<file path="config.mk">
export PLATFORM = ihp-sg13g2
export DESIGN_NAME = uart_host_loader
export DESIGN_NICKNAME = d
export VERILOG_FILES = /design/src/rtl/uart_host_loader.sv
export SDC_FILE = /design/constraint.sdc
export NUM_CORES = 1
export LEC_CHECK = 0
export ABC_AREA = 1
export BUFFER_PORTS_ARGS = -buffer_cell sg13g2_buf_1
export CAP_MARGIN = 20
export CORE_ASPECT_RATIO = 1.2
export CORE_MARGIN = 20
export CORE_UTILIZATION = 46
export CTS_BUF_LIST = sg13g2_buf_4 sg13g2_buf_8
export CTS_CLUSTER_SIZE = 6
export DETAILED_ROUTE_END_ITERATION = 7
export GPL_TIMING_DRIVEN = 0
export PLACE_DENSITY_LB_ADDON = 0.12
export SYNTH_ARGS = -nofsm -noshare
export SYNTH_HDL_FRONTEND = slang
export SYNTH_SLANG_ARGS = --single-unit
export TNS_END_PERCENT = 1
</file>
<file path="constraint.sdc">
create_clock -name clk -period 3.52 [get_ports clk]
set_clock_uncertainty 0.15 [all_clocks]
set_input_delay 0.176 -clock clk [delete_from_list [all_inputs] [get_ports clk]]
set_output_delay 0.176 -clock clk [all_outputs]
set_load 0.03 [all_outputs]
</file>
<file path="src/rtl/uart_host_loader.sv">
// Host-side UART loader: answers the core's 0x99 request with size + program words, then bridges stdin/stdout.
// Optional inter-byte transmit gap: define UART_HOST_GAP_EN.
module uart_host_loader #(
  parameter int unsigned CLK_PER_HALF_BIT = 434,
  parameter int unsigned GAP_BITS         = 2
) (
  input  logic        clk,
  input  logic        rst,
  input  logic        start,
  input  logic        rxd,
  output logic        txd,
  input  logic [31:0] prog_size,
  output logic [29:0] prog_addr,
  input  logic [31:0] prog_data,
  input  logic [7:0]  in_data,
  input  logic        in_valid,
  output logic        in_ready,
  output logic [7:0]  out_data,
  output logic        out_valid,
  output logic [2:0]  state,
  output logic        size_err,
  output logic        frame_err
);
  localparam int unsigned BIT_CYC = 2 * CLK_PER_HALF_BIT;
  localparam int unsigned TW      = $clog2(BIT_CYC);
`ifdef UART_HOST_GAP_EN
  localparam bit GAP_EN = 1'b1;
`else
  localparam bit GAP_EN = 1'b0;
`endif
  // Gap periods are modelled as extra always-high bit slots after the stop bit.
  localparam int unsigned TX_LAST = GAP_EN ? 9 + GAP_BITS : 9;
  localparam int unsigned CW      = $clog2(TX_LAST + 1);
  localparam logic [TW-1:0] HALF_M1 = TW'(CLK_PER_HALF_BIT - 1);
  localparam logic [TW-1:0] BIT_M1  = TW'(BIT_CYC - 1);

  typedef enum logic [2:0] {
    IDLE = 3'd0, WAIT_REQ = 3'd1, SEND_SIZE = 3'd2,
    SEND_PROG = 3'd3, WAIT_RDY = 3'd4, STREAM = 3'd5
  } state_t;
  typedef enum logic [1:0] {RX_IDLE, RX_START, RX_DATA, RX_STOP} rx_state_t;

  state_t    state_q, state_d;
  rx_state_t rx_st_q, rx_st_d;
  logic          rx_s1_q, rx_s2_q, rx_prev_q;
  logic [TW-1:0] rx_tmr_q, rx_tmr_d, tx_tmr_q, tx_tmr_d;
  logic [2:0]    rx_bit_q, rx_bit_d;
  logic [7:0]    rx_sh_q, rx_sh_d, tx_dat_q, tx_dat_d, out_data_q, out_data_d;
  logic [CW-1:0] tx_bit_q, tx_bit_d;
  logic          tx_busy_q, tx_busy_d, txd_q, txd_d;
  logic [31:0]   size_q, size_d, word_q, word_d;
  logic [29:0]   addr_q, addr_d;
  logic [1:0]    bcnt_q, bcnt_d, fetch_q, fetch_d;
  logic          size_err_q, size_err_d, frame_err_q, frame_err_d, out_valid_q, out_valid_d;
  logic          rx_done, tx_ready, tx_load;
  logic [7:0]    tx_byte;

  always_comb begin
    state_d = state_q;   rx_st_d = rx_st_q;   rx_tmr_d = rx_tmr_q;  rx_bit_d = rx_bit_q;
    rx_sh_d = rx_sh_q;   tx_tmr_d = tx_tmr_q; tx_bit_d = tx_bit_q;  tx_busy_d = tx_busy_q;
    tx_dat_d = tx_dat_q; txd_d = txd_q;       size_d = size_q;      word_d = word_q;
    addr_d = addr_q;     bcnt_d = bcnt_q;     fetch_d = fetch_q;    size_err_d = size_err_q;
    frame_err_d = frame_err_q; out_data_d = out_data_q; out_valid_d = 1'b0;
    rx_done = 1'b0; tx_load = 1'b0; tx_byte = '0; in_ready = 1'b0;

    if (rx_tmr_q != '0) rx_tmr_d = rx_tmr_q - TW'(1);
    unique case (rx_st_q)
      RX_IDLE: if (rx_prev_q && !rx_s2_q) begin
        rx_st_d = RX_START; rx_tmr_d = HALF_M1;
      end
      RX_START: if (rx_tmr_q == '0) begin
        if (rx_s2_q) rx_st_d = RX_IDLE;
        else begin rx_st_d = RX_DATA; rx_tmr_d = BIT_M1; rx_bit_d = '0; end
      end
      RX_DATA: if (rx_tmr_q == '0) begin
        rx_sh_d = {rx_s2_q, rx_sh_q[7:1]};
        rx_tmr_d = BIT_M1;
        rx_bit_d = rx_bit_q + 3'd1;
        if (rx_bit_q == 3'd7) rx_st_d = RX_STOP;
      end
      RX_STOP: if (rx_tmr_q == '0) begin
        rx_st_d = RX_IDLE;
        if (rx_s2_q) rx_done = 1'b1;
        else frame_err_d = 1'b1;
      end
      default: rx_st_d = RX_IDLE;
    endcase

    // Ready in the final cycle of a frame so consecutive bytes run back-to-back.
    tx_ready = !tx_busy_q || (tx_tmr_q == '0 && tx_bit_q == CW'(TX_LAST));
    if (tx_busy_q) begin
      if (tx_tmr_q != '0) tx_tmr_d = tx_tmr_q - TW'(1);
      else if (tx_bit_q == CW'(TX_LAST)) tx_busy_d = 1'b0;
      else begin
        tx_bit_d = tx_bit_q + CW'(1);
        tx_tmr_d = BIT_M1;
        txd_d = (tx_bit_q < CW'(8)) ? tx_dat_q[tx_bit_q[2:0]] : 1'b1;
      end
    end

    unique case (state_q)
      IDLE: if (start) begin
        size_d = {prog_size[31:2], 2'b00};
        size_err_d = size_err_q | (prog_size[1:0] != 2'b00);
        state_d = WAIT_REQ;
      end
      WAIT_REQ: if (rx_done && rx_sh_q == 8'h99) begin
        state_d = SEND_SIZE; bcnt_d = '0;
      end
      SEND_SIZE: if (tx_ready) begin
        tx_load = 1'b1;
        tx_byte = size_q[{bcnt_q, 3'b000} +: 8];
        bcnt_d = bcnt_q + 2'd1;
        if (bcnt_q == 2'd3) begin
          if (size_q == '0) state_d = WAIT_RDY;
          else begin state_d = SEND_PROG; addr_d = '0; fetch_d = 2'd2; end
        end
      end
      SEND_PROG: begin
        // fetch_q: 2 = address just changed, 1 = prog_data valid to capture, 0 = word ready.
        if (fetch_q == 2'd2) fetch_d = 2'd1;
        else if (fetch_q == 2'd1) begin word_d = prog_data; fetch_d = 2'd0; end
        else if (tx_ready) begin
          tx_load = 1'b1;
          tx_byte = word_q[{bcnt_q, 3'b000} +: 8];
          bcnt_d = bcnt_q + 2'd1;
          if (bcnt_q == 2'd3) begin
            addr_d = addr_q + 30'd1;
            fetch_d = 2'd2;
            if (addr_q == size_q[31:2] - 30'd1) state_d = WAIT_RDY;
          end
        end
      end
      WAIT_RDY: if (rx_done && rx_sh_q == 8'haa) state_d = STREAM;
      STREAM: begin
        in_ready = tx_ready;
        if (in_valid && tx_ready) begin tx_load = 1'b1; tx_byte = in_data; end
        if (rx_done) begin out_valid_d = 1'b1; out_data_d = rx_sh_q; end
      end
      default: state_d = IDLE;
    endcase

    if (tx_load) begin
      tx_busy_d = 1'b1; tx_tmr_d = BIT_M1; tx_bit_d = '0; tx_dat_d = tx_byte; txd_d = 1'b0;
    end
  end

  always_ff @(posedge clk or posedge rst) begin
    if (rst) begin
      state_q <= IDLE;    rx_st_q <= RX_IDLE;
      rx_s1_q <= 1'b1;    rx_s2_q <= 1'b1;     rx_prev_q <= 1'b1;
      rx_tmr_q <= '0;     rx_bit_q <= '0;      rx_sh_q <= '0;
      tx_tmr_q <= '0;     tx_bit_q <= '0;      tx_busy_q <= 1'b0;
      tx_dat_q <= '0;     txd_q <= 1'b1;       size_q <= '0;
      word_q <= '0;       addr_q <= '0;        bcnt_q <= '0;
      fetch_q <= '0;      size_err_q <= 1'b0;  frame_err_q <= 1'b0;
      out_data_q <= '0;   out_valid_q <= 1'b0;
    end else begin
      state_q <= state_d; rx_st_q <= rx_st_d;
      rx_s1_q <= rxd;     rx_s2_q <= rx_s1_q;  rx_prev_q <= rx_s2_q;
      rx_tmr_q <= rx_tmr_d; rx_bit_q <= rx_bit_d; rx_sh_q <= rx_sh_d;
      tx_tmr_q <= tx_tmr_d; tx_bit_q <= tx_bit_d; tx_busy_q <= tx_busy_d;
      tx_dat_q <= tx_dat_d; txd_q <= txd_d;       size_q <= size_d;
      word_q <= word_d;     addr_q <= addr_d;     bcnt_q <= bcnt_d;
      fetch_q <= fetch_d;   size_err_q <= size_err_d; frame_err_q <= frame_err_d;
      out_data_q <= out_data_d; out_valid_q <= out_valid_d;
    end
  end

  assign txd       = txd_q;
  assign prog_addr = addr_q;
  assign out_data  = out_data_q;
  assign out_valid = out_valid_q;
  assign state     = state_q;
  assign size_err  = size_err_q;
  assign frame_err = frame_err_q;
endmodule

</file>
==> results of run 1 <==
cell families after synthesis:
logic type | Yosys count
AO/OA/AOI/OAI | 164
buffers and inverters | 169
multiplexers | 39
AND/OR/NAND/NOR | 440
flip-flops | 160
XOR/XNOR | 35
critical path, stage by stage, from the launching register on:
cell,delay (ns)
sg13g2_dfrbpq_1,0.19
sg13g2_nor2_1,0.09
sg13g2_nand2_1,0.07
sg13g2_nor2_1,0.12
sg13g2_inv_1,0.06
sg13g2_nor2_1,0.12
sg13g2_nand3b_1,0.13
sg13g2_nor2_1,0.12
sg13g2_nand2_1,0.11
sg13g2_nor2_2,0.10
sg13g2_nand2_1,0.06
sg13g2_nand2_1,0.04
sg13g2_buf_4,0.09
sg13g2_o21ai_1,0.08
sg13g2_a21oi_1,0.08
sg13g2_inv_1,0.08
sg13g2_nor2_1,0.23
sg13g2_buf_4,0.18
sg13g2_buf_1,0.16
sg13g2_buf_4,0.15
sg13g2_buf_1,0.17
sg13g2_nand3_1,0.11
sg13g2_o21ai_1,0.06
path summary, 6_finish.rpt:
| path | from | to | slack [ns] | cells after the start |
|---|---|---|---|---|
| setup reg to reg | tx_tmr_q[0] | prog_addr[7] | 0.65 | 22 |
| hold / removal | rx_s1_q | rx_s2_q | 0.04 | 0 |
| max in group asynchronous | rst | tx_bit_q[0] | 2.30 | 6 |
| setup / recovery | tx_tmr_q[0] | prog_addr[7] | 0.65 | 22 |
| min in group asynchronous | rst | size_q[27] | 0.31 | 4 |
| hold reg to reg | rx_s1_q | rx_s2_q | 0.04 | 0 |
power by group:
group	internal, mW	switching (mW)
sequential	2.99	0.216
clock	1.02	0.551
combinational	0.522	0.708
cells in the mapped netlist, drive strengths merged:
cell type and n:
mux2 39, nand4 14, dfrbpq 160, and2 1, o21ai 76, xor2 1
a21oi 48, nand3b 6, a21o 7, nor4 4, inv 130, nand2 182
buf 39, nand3 68, nand2b 14, a221oi 4, nor2b 6, nor2 111
nor3 34, a22oi 29, xnor2 34
per-layer routing:
| metal | wire length [um] | part of all wire | track usage | up-vias |
|---|---|---|---|---|
| Metal3 | 15370 | 0.44 | 0.1467 | 133 |
| Metal2 | 18570 | 0.53 | 0.2394 | 3498 |
| Metal1 | - | - | - | 4045 |
| Metal4 | 887 | 0.025 | 0.0008878 | 0 |
| Metal5 | 0 | 0 | 0 | - |
cell type report:
class,instances,share of cell area
plain buffers,39,0.01911
clock buffers,49,0.06085
inverters,130,0.03812
multi-input cells,678,0.3400
flip-flops and latches,160,0.4127
repair buffers,247,0.1293
per-stage QoR:
step,total power [mW],area (sq um)
final,6.002,18990
after global routing,6.273,18990
after CTS,6.020,18990
after detailed placement,4.391,16650
after global placement,4.368,16270
after floorplan,4.027,15380
what timing repair did:
| item | CTS | global route |
|---|---|---|
| hold endpoints to repair | 72 | 0 |
| hold buffers | 73 | 0 |
| setup buffers | 0 | 0 |
| resized for setup | 0 | 0 |
| setup endpoints to repair | 0 | 0 |
state kept, by name, indices dropped and copies added (netlist names), 2 cells and up:
signal / cells
prog_addr: 30
word_q: 32
rx_st_q: 2
fetch_q: 2
size_q: 30
out_data: 8
tx_dat_q: 8
rx_tmr_q: 10
tx_bit_q: 4
rx_sh_q: 8
tx_tmr_q: 10
rx_bit_q: 3
state: 3
bcnt_q: 2
==> metrics.txt, run 1 <==
# TYPE chip_impl_metric gauge
chip_impl_metric{name="yosysWarnings",unit=""} 1
chip_impl_metric{name="max_capacitance_violation_count",unit=""} 0
chip_impl_metric{name="grt.total_usage",unit=""} 0.09438
chip_impl_metric{name="grt_overflow_total",unit=""} 0
chip_impl_metric{name="power_density",unit="mW/mm^2"} 316.0
chip_impl_metric{name="synth_cell_types",unit=""} 29
chip_impl_metric{name="max-vdd-ir-drop",unit="uV"} 5656
chip_impl_metric{name="initial_antenna_violation_count",unit=""} 0
chip_impl_info{name="rsz0062_at_grt",value="no"} 1
chip_impl_metric{name="route.detailed.wl_per_inst",unit="um"} 26.73
chip_impl_metric{name="netlist_instances",unit=""} 1007
chip_impl_metric{name="place_congestion",unit=""} 0.5177
chip_impl_info{name="layout.cells.most_common",value="sg13g2_buf_1"} 1
chip_impl_info{name="clock_tree.root_cell",value="sg13g2_buf_8"} 1
chip_impl_metric{name="start_util",unit=""} 0.4699
chip_impl_metric{name="synth-simple-area-share",unit=""} 0.2376
chip_impl_metric{name="grt_pass1_wl",unit="um"} 53500
chip_impl_metric{name="final.period_utilization",unit=""} 0.8154
chip_impl_metric{name="seqCellArea",unit="sq mm"} 0.007838
chip_impl_metric{name="vias",unit=""} 7676
chip_impl_metric{name="detailed_placer_s_ending_hpwl",unit="um"} 26710
chip_impl_metric{name="port_buffers",unit=""} 122
chip_impl_metric{name="clk_latency",unit="ns"} 0.31
chip_impl_metric{name="layout.filler_cells",unit=""} 1797
chip_impl_metric{name="fin_crit",unit="ns"} 2.870
chip_impl_metric{name="top_level_pins",unit=""} 123
chip_impl_metric{name="grt_max_degree",unit=""} 17
chip_impl_metric{name="cts.clk_slew.worst_paths",unit="ns"} 0.03
chip_impl_metric{name="cts_made_buffers",unit=""} 49
chip_impl_metric{name="post_layout_cell_count",unit=""} 1303
chip_impl_metric{name="detailedRoute.firstIterationViolations",unit=""} 358
chip_impl_info{name="netlist.top_cell.by_area",value="sg13g2_dfrbpq_1"} 1
chip_impl_metric{name="finalHoldViolations",unit=""} 0
chip_impl_metric{name="cellLeakagePower",unit="nW"} 969.9
chip_impl_metric{name="yosys.area.top_type_share",unit=""} 0.5096
chip_impl_metric{name="tap-cell-count",unit=""} 0
chip_impl_metric{name="final-setup-viol-count",unit=""} 0
chip_impl_metric{name="cts.htree.levels",unit=""} 5
chip_impl_metric{name="fp.dieArea",unit="sq mm"} 0.04973
chip_impl_metric{name="preCtsSetupSlack",unit="ns"} 0.6728
chip_impl_metric{name="synthesis.area_per_instance",unit="sq um"} 15.28
chip_impl_metric{name="antenna_cells",unit=""} 0
chip_impl_info{name="main_combinational_cell_family_by_area_after_synthesis",value="simple AND/OR/NAND/NOR gates"} 1
chip_impl_info{name="timing.setup.critical_path_class",value="register to register"} 1
chip_impl_metric{name="ys_seq_elements",unit=""} 160
chip_impl_info{name="tritoncts",value="done"} 1
chip_impl_info{name="outcome",value="finished with violations"} 1
chip_impl_metric{name="timing.critical_path.required",unit="ns"} 3.54
chip_impl_metric{name="synth-compound-area-share",unit=""} 0.1031
chip_impl_info{name="ys_top_cells_by_area",value="sg13g2_dfrbpq_1 51%, sg13g2_nand2_1 8.0%, sg13g2_nor2_1 4.9%"} 1
chip_impl_metric{name="finalNetCount",unit=""} 1382
chip_impl_metric{name="core_region_area",unit="sq mm"} 0.03274
chip_impl_metric{name="postRouteWirelength",unit="um"} 34830
chip_impl_metric{name="floorplan_die_height",unit="um"} 240.3
chip_impl_metric{name="dieWidth",unit="um"} 206.9
chip_impl_metric{name="place.detailed.instances",unit=""} 1181
chip_impl_metric{name="detail-route-antenna-nets",unit=""} 0
chip_impl_info{name="crit_path_end_kind",value="register"} 1
chip_impl_metric{name="timing.max_slew.rel_slack",unit=""} 0.8189
chip_impl_metric{name="multi_input_comb_area",unit="sq mm"} 0.006457
chip_impl_metric{name="final_util",unit=""} 0.5801
chip_impl_metric{name="timing.setup.tns",unit="ns"} 0
chip_impl_metric{name="final_layout_size_suffix_gt1_frac",unit=""} 0.07598
chip_impl_metric{name="drv_fanout",unit=""} 1
chip_impl_metric{name="grt_pass1_vias",unit=""} 7906
chip_impl_metric{name="syn-num-nets",unit=""} 1084
chip_impl_metric{name="synthXorXnorAreaFrac",unit=""} 0.03303
chip_impl_metric{name="fmax",unit="MHz"} 348.4
chip_impl_metric{name="synth_sequential_area_ratio",unit=""} 0.5096
chip_impl_metric{name="synthesis.area",unit="sq mm"} 0.01538
chip_impl_info{name="leading_cell_types_in_the_layout_fill_and_taps_excluded",value="199 x sg13g2_buf_1, 170 x sg13g2_nand2_1, 160 x sg13g2_dfrbpq_1"} 1
chip_impl_metric{name="floorplan.rows",unit=""} 52
chip_impl_info{name="failed_checks",value="fanout limit"} 1
chip_impl_metric{name="drt_first_pass_iters",unit=""} 5
chip_impl_metric{name="deepest_clock_path_buffer_count",unit=""} 3
chip_impl_metric{name="worstMarginPinSlew",unit="ns"} 0.4540
chip_impl_info{name="min_path_type",value="register to register"} 1
chip_impl_metric{name="worst_ep_arrival_time",unit="ns"} 2.89
chip_impl_metric{name="drt-vias-per-instance",unit=""} 5.891
chip_impl_info{name="startpoint_type",value="register"} 1
chip_impl_metric{name="worstPathMaxFanout",unit=""} 8
chip_impl_metric{name="setup_slack",unit="ns"} 0.6498
chip_impl_metric{name="drv_slew",unit=""} 0
chip_impl_metric{name="synth.area.mux_share",unit=""} 0.04600
chip_impl_metric{name="drt_drc_violations_left",unit=""} 0
chip_impl_metric{name="clkSinkCount",unit=""} 160
chip_impl_metric{name="area_overhead_of_the_layout_relative_to_synthesis",unit="%"} 23.47
chip_impl_metric{name="final.hold.worst_slack",unit="ns"} 0.04102
No activity file was read; power rests on OpenSTA's default activity.
==> inputs of run 2 (changes only) <==
==> constraint.sdc (replaced) <==
create_clock -name clk -period 2.65 [get_ports clk]
set_clock_uncertainty 0.15 [all_clocks]
set_input_delay 0.1325 -clock clk [delete_from_list [all_inputs] [get_ports clk]]
set_output_delay 0.1325 -clock clk [all_outputs]
set_load 0.03 [all_outputs]
==> metrics.txt, run 2 (synthesis gave the netlist of run 1 again) <==
# TYPE chip_impl_metric gauge
chip_impl_info{name="outcome",value="finished with violations"} 1
chip_impl_info{name="failed_checks",value="fanout limit"} 1
chip_impl_metric{name="metal2Wirelength",unit="um"} 18460
chip_impl_metric{name="critPathMaxStageDelay",unit="ns"} 0.23
chip_impl_metric{name="detailed_placer_s_ending_hpwl",unit="um"} 26680
chip_impl_info{name="critical_path.cell_chain",value="nor2_2, nand4_1, buf_4, nor3_2, nand3_1, nor3_2, nand3_1, buf_4, nor3_2, nand3_1, nand2_2, nand2_1, nand2_1, nand2_1, nor3_2, nand3_1, nand2_2, nand2_2, nand2_1, nand2_1"} 1
chip_impl_metric{name="antenna_cells",unit=""} 0
chip_impl_info{name="path_delay_family",value="simple AND/OR/NAND/NOR gates"} 1
chip_impl_metric{name="power.clock.fraction",unit=""} 0.261
chip_impl_metric{name="final.period_utilization",unit=""} 0.9768
chip_impl_metric{name="floorplan.rows",unit=""} 52
chip_impl_metric{name="max_capacitance_violation_count",unit=""} 0
chip_impl_info{name="timing.rr.start",value="size_q[3]"} 1
chip_impl_metric{name="part_of_the_total_power_dissipated_in_sequential_elements",unit=""} 0.533
chip_impl_metric{name="cts.clk_slew.worst_paths",unit="ns"} 0.03
chip_impl_info{name="startpoint_type",value="register"} 1
chip_impl_metric{name="drv_fanout",unit=""} 1
chip_impl_info{name="clock_tree.root_cell",value="sg13g2_buf_8"} 1
chip_impl_metric{name="timing.max_slew.rel_slack",unit=""} 0.8228
chip_impl_metric{name="fin_crit",unit="ns"} 2.589
chip_impl_metric{name="detailedRoute.firstIterationViolations",unit=""} 361
chip_impl_info{name="min_path_type",value="input pin to register"} 1
chip_impl_metric{name="grt_pass1_wl",unit="um"} 53520
chip_impl_metric{name="deepest_clock_path_buffer_count",unit=""} 3
chip_impl_info{name="timing.hold.worst.start",value="in_valid"} 1
chip_impl_info{name="layout.cells.most_common",value="sg13g2_buf_1"} 1
chip_impl_metric{name="core_region_area",unit="sq mm"} 0.03274
chip_impl_metric{name="clkSinkCount",unit=""} 160
chip_impl_metric{name="power.internal",unit="mW"} 6.027
chip_impl_metric{name="dieWidth",unit="um"} 206.9
chip_impl_metric{name="metal4_wirelength",unit="um"} 1145
chip_impl_info{name="r2r_end",value="state[0]"} 1
chip_impl_info{name="max_flop_register",value="word_q"} 1
chip_impl_metric{name="initial_antenna_violation_count",unit=""} 0
chip_impl_metric{name="largest_register_ffs",unit=""} 32
chip_impl_metric{name="worstMarginPinSlew",unit="ns"} 0.4443
chip_impl_metric{name="grt.total_usage",unit=""} 0.09416
chip_impl_metric{name="cts_made_buffers",unit=""} 49
chip_impl_metric{name="drv_slew",unit=""} 0
chip_impl_metric{name="worst_ep_arrival_time",unit="ns"} 2.62
chip_impl_metric{name="rrSetupSlack",unit="ns"} 0.06
chip_impl_metric{name="place_congestion",unit=""} 0.5206
chip_impl_metric{name="power.share.combinational",unit=""} 0.206
chip_impl_metric{name="cts.htree.levels",unit=""} 5
chip_impl_info{name="leading_cell_types_in_the_layout_fill_and_taps_excluded",value="201 x sg13g2_buf_1, 168 x sg13g2_nand2_1, 160 x sg13g2_dfrbpq_1"} 1
chip_impl_metric{name="floorplan_die_height",unit="um"} 240.3
chip_impl_metric{name="final_layout_size_suffix_gt1_frac",unit=""} 0.09278
chip_impl_metric{name="grt_max_degree",unit=""} 17
chip_impl_metric{name="worstPathMaxFanout",unit=""} 5
chip_impl_metric{name="drt-vias-per-instance",unit=""} 5.823
chip_impl_info{name="rsz0062_at_grt",value="yes"} 1
chip_impl_metric{name="p_sw",unit="mW"} 1.964
chip_impl_metric{name="vias",unit=""} 7657
chip_impl_metric{name="area_overhead_of_the_layout_relative_to_synthesis",unit="%"} 24.60
chip_impl_metric{name="timing.setup.tns",unit="ns"} 0
chip_impl_metric{name="grt_overflow_total",unit=""} 0
chip_impl_metric{name="finalNetCount",unit=""} 1394
chip_impl_metric{name="grt_pass1_vias",unit=""} 7879
chip_impl_metric{name="port_buffers",unit=""} 122
chip_impl_info{name="tritoncts",value="done"} 1
chip_impl_metric{name="finalHoldViolations",unit=""} 0
chip_impl_metric{name="finalPower",unit="mW"} 7.991
chip_impl_metric{name="power_density",unit="mW/mm^2"} 416.9
chip_impl_metric{name="top_level_pins",unit=""} 123
chip_impl_metric{name="timing.critical_path.buf_inv",unit=""} 2
chip_impl_info{name="min_delay_worst_endpoint",value="tx_dat_q[4]"} 1
chip_impl_info{name="crit_path_frequent_cell",value="sg13g2_nand2_1"} 1
chip_impl_metric{name="switching_share",unit=""} 0.2457
chip_impl_metric{name="cellLeakagePower",unit="nW"} 965.2
chip_impl_metric{name="wl_metal3",unit="um"} 15360
chip_impl_metric{name="clk_latency",unit="ns"} 0.31
chip_impl_metric{name="route.detailed.wl_per_inst",unit="um"} 26.59
chip_impl_metric{name="drt_first_pass_iters",unit=""} 4
chip_impl_info{name="timing.setup.critical_path_class",value="register to register"} 1
chip_impl_metric{name="max-vdd-ir-drop",unit="uV"} 24840
chip_impl_metric{name="drt_drc_violations_left",unit=""} 0
chip_impl_metric{name="start_util",unit=""} 0.4699
chip_impl_metric{name="fmax",unit="MHz"} 386.3
chip_impl_metric{name="fp.dieArea",unit="sq mm"} 0.04973
chip_impl_metric{name="timing.critical_path.required",unit="ns"} 2.68
chip_impl_metric{name="postRouteWirelength",unit="um"} 34970
chip_impl_metric{name="final-setup-viol-count",unit=""} 0
chip_impl_metric{name="timing.hold.worst_path_depth",unit=""} 5
chip_impl_metric{name="detail-route-antenna-nets",unit=""} 0
chip_impl_metric{name="tap-cell-count",unit=""} 0
chip_impl_metric{name="ff2ff_path_depth",unit=""} 20
chip_impl_info{name="crit_path_end_kind",value="register"} 1
chip_impl_info{name="worst_path_max_delay_cell",value="sg13g2_dfrbpq_1"} 1
-- run 2: cell count changes in the layout (fill, tap and decap cells not counted), sizes merged --
cell | previous run | this run
buf | 262 | 274
-- run 2: layer usage --
metal	GRT usage	share of wire
Metal5	0	0
Metal4	0.005060	0.033
Metal3	0.1490	0.44
Metal2	0.2314	0.53
-- run 2: worst register-to-register path, delay by kind of cell (launching register included) --
family                 cells  stage delay (ns)
AND/OR/NAND/NOR           18             1.88
buffers and inverters      2             0.22
flip-flops                 1             0.23
-- run 2: stage by stage --
stage,setup slack (ns),utilization,instances,hold WS [ns],instance area [sq um]
floorplan,0.3973,-,1007,0.03334,15380
global placement,0.04720,0.4970,1129,0.03478,16270
CTS,0.01347,0.5813,1305,0.02797,19030
finish,0.06135,0.5855,1315,0.01660,19170
detailed placement,-0.1959,0.5085,1181,0.03641,16650
global route,-0.08667,0.5855,1315,0.01809,19170
-- run 2: worst max-delay path by stage --
stage / startpoint / slack (ns) / cells past startpoint / end
6_report: size_q[3] / 0.06 / 20 / state[0]
5_1_grt: size_q[2] / -0.09 / 21 / state[0]
4_1_cts: size_q[2] / 0.01 / 18 / state[0]
3_5_place_dp: tx_tmr_q[0] / -0.20 / 22 / prog_addr[10]
3_3_place_gp: size_q[2] / 0.05 / 18 / state[0]
2_1_floorplan: prog_addr[4] / 0.40 / 20 / prog_addr[29]
-- run 2: layout make-up --
class,count,area (sq um)
fillers,1775,13570
flip-flops and latches,160,7838
multi-input cells,678,6501
repair buffers,259,2582
clock buffers,49,1156
inverters,130,727.6
plain buffers,39,362.9
-- run 2: what timing repair did --
action | 4_1_cts | 5_1_grt
endpoints found under the setup margin | 24 | 43
hold endpoints to repair | 72 | 0
pin swaps | 0 | 14
gates resized for setup | 7 | 16
setup buffers | 2 | 10
hold buffers | 73 | 0
-- run 2: power by group through the flow --
stage	clock network, mW	registers (mW)	logic (mW)
floorplan	0	4.22	1.11
global placement	0	4.29	1.49
detailed placement	0	4.28	1.55
CTS	2.10	4.26	1.64
global route	2.22	4.31	1.84
finish	2.08	4.26	1.65
==> inputs of run 3 (changes only) <==
--- a/config.mk
+++ b/config.mk
@@ -6,9 +6,9 @@
 export NUM_CORES = 1
 export LEC_CHECK = 0
 export ABC_AREA = 1
-export BUFFER_PORTS_ARGS = -buffer_cell sg13g2_buf_1
+export BUFFER_PORTS_ARGS = -buffer_cell sg13g2_buf_4
 export CAP_MARGIN = 20
-export CORE_ASPECT_RATIO = 1.2
+export CORE_ASPECT_RATIO = 0.5
 export CORE_MARGIN = 20
 export CORE_UTILIZATION = 46
 export CTS_BUF_LIST = sg13g2_buf_4 sg13g2_buf_8
==> metrics.txt, run 3 (synthesis gave the netlist of run 1 again) <==
# TYPE chip_impl_metric gauge
chip_impl_info{name="outcome",value="finished with violations"} 1
chip_impl_info{name="failed_checks",value="fanout limit"} 1
chip_impl_metric{name="drv_fanout",unit=""} 1
chip_impl_metric{name="worstMarginPinSlew",unit="ns"} 0.4432
chip_impl_metric{name="cts.htree.levels",unit=""} 5
chip_impl_info{name="worst_path_max_delay_cell",value="sg13g2_nand3_1"} 1
chip_impl_metric{name="cts.clk_slew.worst_paths",unit="ns"} 0.03
chip_impl_info{name="tritoncts",value="done"} 1
chip_impl_metric{name="route.detailed.wl_per_inst",unit="um"} 26.97
chip_impl_metric{name="cellLeakagePower",unit="nW"} 903.5
chip_impl_info{name="timing.setup.critical_path_class",value="register to register"} 1
chip_impl_metric{name="area_overhead_of_the_layout_relative_to_synthesis",unit="%"} 31.19
chip_impl_metric{name="post_layout_cell_count",unit=""} 1320
chip_impl_metric{name="max-vdd-ir-drop",unit="uV"} 9124
chip_impl_metric{name="floorplan_die_height",unit="um"} 169.3
chip_impl_metric{name="clkSinkCount",unit=""} 160
chip_impl_metric{name="tap-cell-count",unit=""} 0
chip_impl_metric{name="finalHoldViolations",unit=""} 0
chip_impl_metric{name="finalNetCount",unit=""} 1399
chip_impl_metric{name="power_density",unit="mW/mm^2"} 404.4
chip_impl_metric{name="timing.critical_path.required",unit="ns"} 2.69
chip_impl_metric{name="drt_drc_violations_left",unit=""} 0
chip_impl_metric{name="floorplan.rows",unit=""} 33
chip_impl_metric{name="clk_latency",unit="ns"} 0.31
chip_impl_metric{name="final.period_utilization",unit=""} 0.9964
chip_impl_info{name="crit_path_end_kind",value="register"} 1
chip_impl_metric{name="dieWidth",unit="um"} 298.6
chip_impl_metric{name="initial_antenna_violation_count",unit=""} 0
chip_impl_metric{name="top_level_pins",unit=""} 123
chip_impl_metric{name="detail-route-antenna-nets",unit=""} 0
chip_impl_metric{name="grt_max_degree",unit=""} 17
chip_impl_metric{name="deepest_clock_path_buffer_count",unit=""} 3
chip_impl_metric{name="timing.critical_path.buf_inv",unit=""} 4
chip_impl_metric{name="fmax",unit="MHz"} 378.7
chip_impl_metric{name="drt-vias-per-instance",unit=""} 6.003
chip_impl_metric{name="largest_register_ffs",unit=""} 32
chip_impl_metric{name="p_sw",unit="mW"} 2.041
chip_impl_metric{name="detailedRoute.firstIterationViolations",unit=""} 432
chip_impl_metric{name="dpl_cell_area",unit="sq mm"} 0.01753
chip_impl_metric{name="power.clock.fraction",unit=""} 0.257
chip_impl_metric{name="drv_slew",unit=""} 0
chip_impl_metric{name="worst_ep_arrival_time",unit="ns"} 2.68
chip_impl_metric{name="multi_input_comb_area",unit="sq mm"} 0.006572
chip_impl_metric{name="finalPower",unit="mW"} 8.161
chip_impl_metric{name="worstPathMaxFanout",unit=""} 5
chip_impl_metric{name="grt_pass1_wl",unit="um"} 54050
chip_impl_metric{name="cts_made_buffers",unit=""} 49
chip_impl_metric{name="preCtsSetupSlack",unit="ns"} -0.2065
chip_impl_metric{name="part_of_the_total_power_dissipated_in_sequential_elements",unit=""} 0.526
chip_impl_metric{name="grt_overflow_total",unit=""} 0
chip_impl_metric{name="final-setup-viol-count",unit=""} 0
chip_impl_metric{name="port_buffers",unit=""} 122
chip_impl_metric{name="power.internal",unit="mW"} 6.119
chip_impl_metric{name="critPathMaxStageDelay",unit="ns"} 0.19
chip_impl_metric{name="start_util",unit=""} 0.4775
chip_impl_metric{name="place.detailed.instances",unit=""} 1180
chip_impl_metric{name="max_capacitance_violation_count",unit=""} 0
chip_impl_info{name="min_path_type",value="input pin to register"} 1
chip_impl_metric{name="antenna_cells",unit=""} 0
chip_impl_metric{name="setup_slack",unit="ns"} 0.009645
chip_impl_metric{name="seqCellArea",unit="sq mm"} 0.007840
chip_impl_metric{name="switching_share",unit=""} 0.2501
chip_impl_metric{name="drt_first_pass_iters",unit=""} 7
chip_impl_metric{name="fin_crit",unit="ns"} 2.640
chip_impl_info{name="clock_tree.root_cell",value="sg13g2_buf_8"} 1
chip_impl_metric{name="postRouteWirelength",unit="um"} 35600
chip_impl_metric{name="fp.dieArea",unit="sq mm"} 0.05056
chip_impl_metric{name="timing.max_slew.rel_slack",unit=""} 0.8232
chip_impl_info{name="layout.cells.most_common",value="sg13g2_dfrbpq_1"} 1
chip_impl_info{name="rsz0062_at_grt",value="yes"} 1
chip_impl_info{name="critical_path.cell_chain",value="buf_8, nor2_2, nand4_1, buf_4, nor3_2, nand3_1, nor3_2, nand3_1, buf_4, nor3_2, buf_2, nand3_1, nand2_2, a21oi_2, nor2_1, nand2_1, nor2_2, nand3_1, nand2_2, nand2_2, nand2_2, nand2_1"} 1
chip_impl_metric{name="final.hold.worst_slack",unit="ns"} 0.02420
chip_impl_metric{name="place_congestion",unit=""} 0.4807
chip_impl_metric{name="power.share.combinational",unit=""} 0.218
chip_impl_metric{name="metal4_wirelength",unit="um"} 1047
chip_impl_metric{name="grt.total_usage",unit=""} 0.09193
chip_impl_info{name="startpoint_type",value="register"} 1
chip_impl_info{name="leading_cell_types_in_the_layout_fill_and_taps_excluded",value="159 x sg13g2_dfrbpq_1, 152 x sg13g2_nand2_1, 133 x sg13g2_buf_4"} 1
chip_impl_metric{name="metal2Wirelength",unit="um"} 20110
chip_impl_metric{name="final_layout_size_suffix_gt1_frac",unit=""} 0.2023
chip_impl_info{name="path_delay_family",value="simple AND/OR/NAND/NOR gates"} 1
chip_impl_metric{name="layout.filler_cells",unit=""} 1640
chip_impl_info{name="max_flop_register",value="word_q"} 1
chip_impl_metric{name="grt_pass1_vias",unit=""} 8033
chip_impl_metric{name="postLayoutCellArea",unit="sq mm"} 0.02018
chip_impl_metric{name="detailed_placer_s_ending_hpwl",unit="um"} 27070
chip_impl_metric{name="vias",unit=""} 7924
chip_impl_metric{name="wl_metal3",unit="um"} 14370
chip_impl_metric{name="core_region_area",unit="sq mm"} 0.03221
run 3: routing by layer:
metal   track usage  share of wire
Metal5            0         0.0020
Metal2       0.2402           0.56
Metal4     0.001989          0.029
Metal3       0.1377           0.40
run 3: power groups by stage:
stage	logic, mW	registers [mW]	clock network (mW)
6_report	1.78	4.29	2.09
3_5_place_dp	1.61	4.30	0
5_1_grt	1.95	4.33	2.22
4_1_cts	1.69	4.28	2.10
3_3_place_gp	1.52	4.31	0
2_1_floorplan	1.11	4.22	0
run 3: worst paths after layout:
path | startpoint | to | cells after the start | slack (ns)
min in group asynchronous | rst | txd | 3 | 0.11
max in group asynchronous | rst | word_q[25] | 6 | 1.51
max | size_q[2] | state[2] | 22 | 0.01
min | in_valid | tx_bit_q[3] | 5 | 0.02
max reg2reg | size_q[2] | state[2] | 22 | 0.01
min reg2reg | rx_s1_q | rx_s2_q | 0 | 0.04
run 3: what timing repair did:
item	4_1_cts	5_1_grt
gates resized for setup	7	40
hold buffers	73	0
endpoints found under the hold margin	72	0
pin swaps	0	20
setup buffers	2	16
setup endpoints to repair	27	48
run 3: area by class of cell:
class	instances	share of cell area
sequential	160	0.3885
multi-input combinational	678	0.3257
timing repair buffer	264	0.1735
clock buffer	49	0.05727
inverter	130	0.03605
buffer	39	0.01897
run 3: worst register-to-register path: cells and delay by family (launching register included):
kind                   cells  stage delay [ns]
AND/OR/NAND/NOR           17             1.73
buffers and inverters      4             0.41
flip-flops                 1             0.18
AO/OA/AOI/OAI              1             0.06
run 3: stage by stage:
step / util / setup TNS, ns
after floorplan: - / 0
after global placement: 0.5326 / 0
after detailed placement: 0.5440 / -2.609
after CTS: 0.6179 / -0.1058
after global routing: 0.6265 / -0.9073
final: 0.6265 / 0
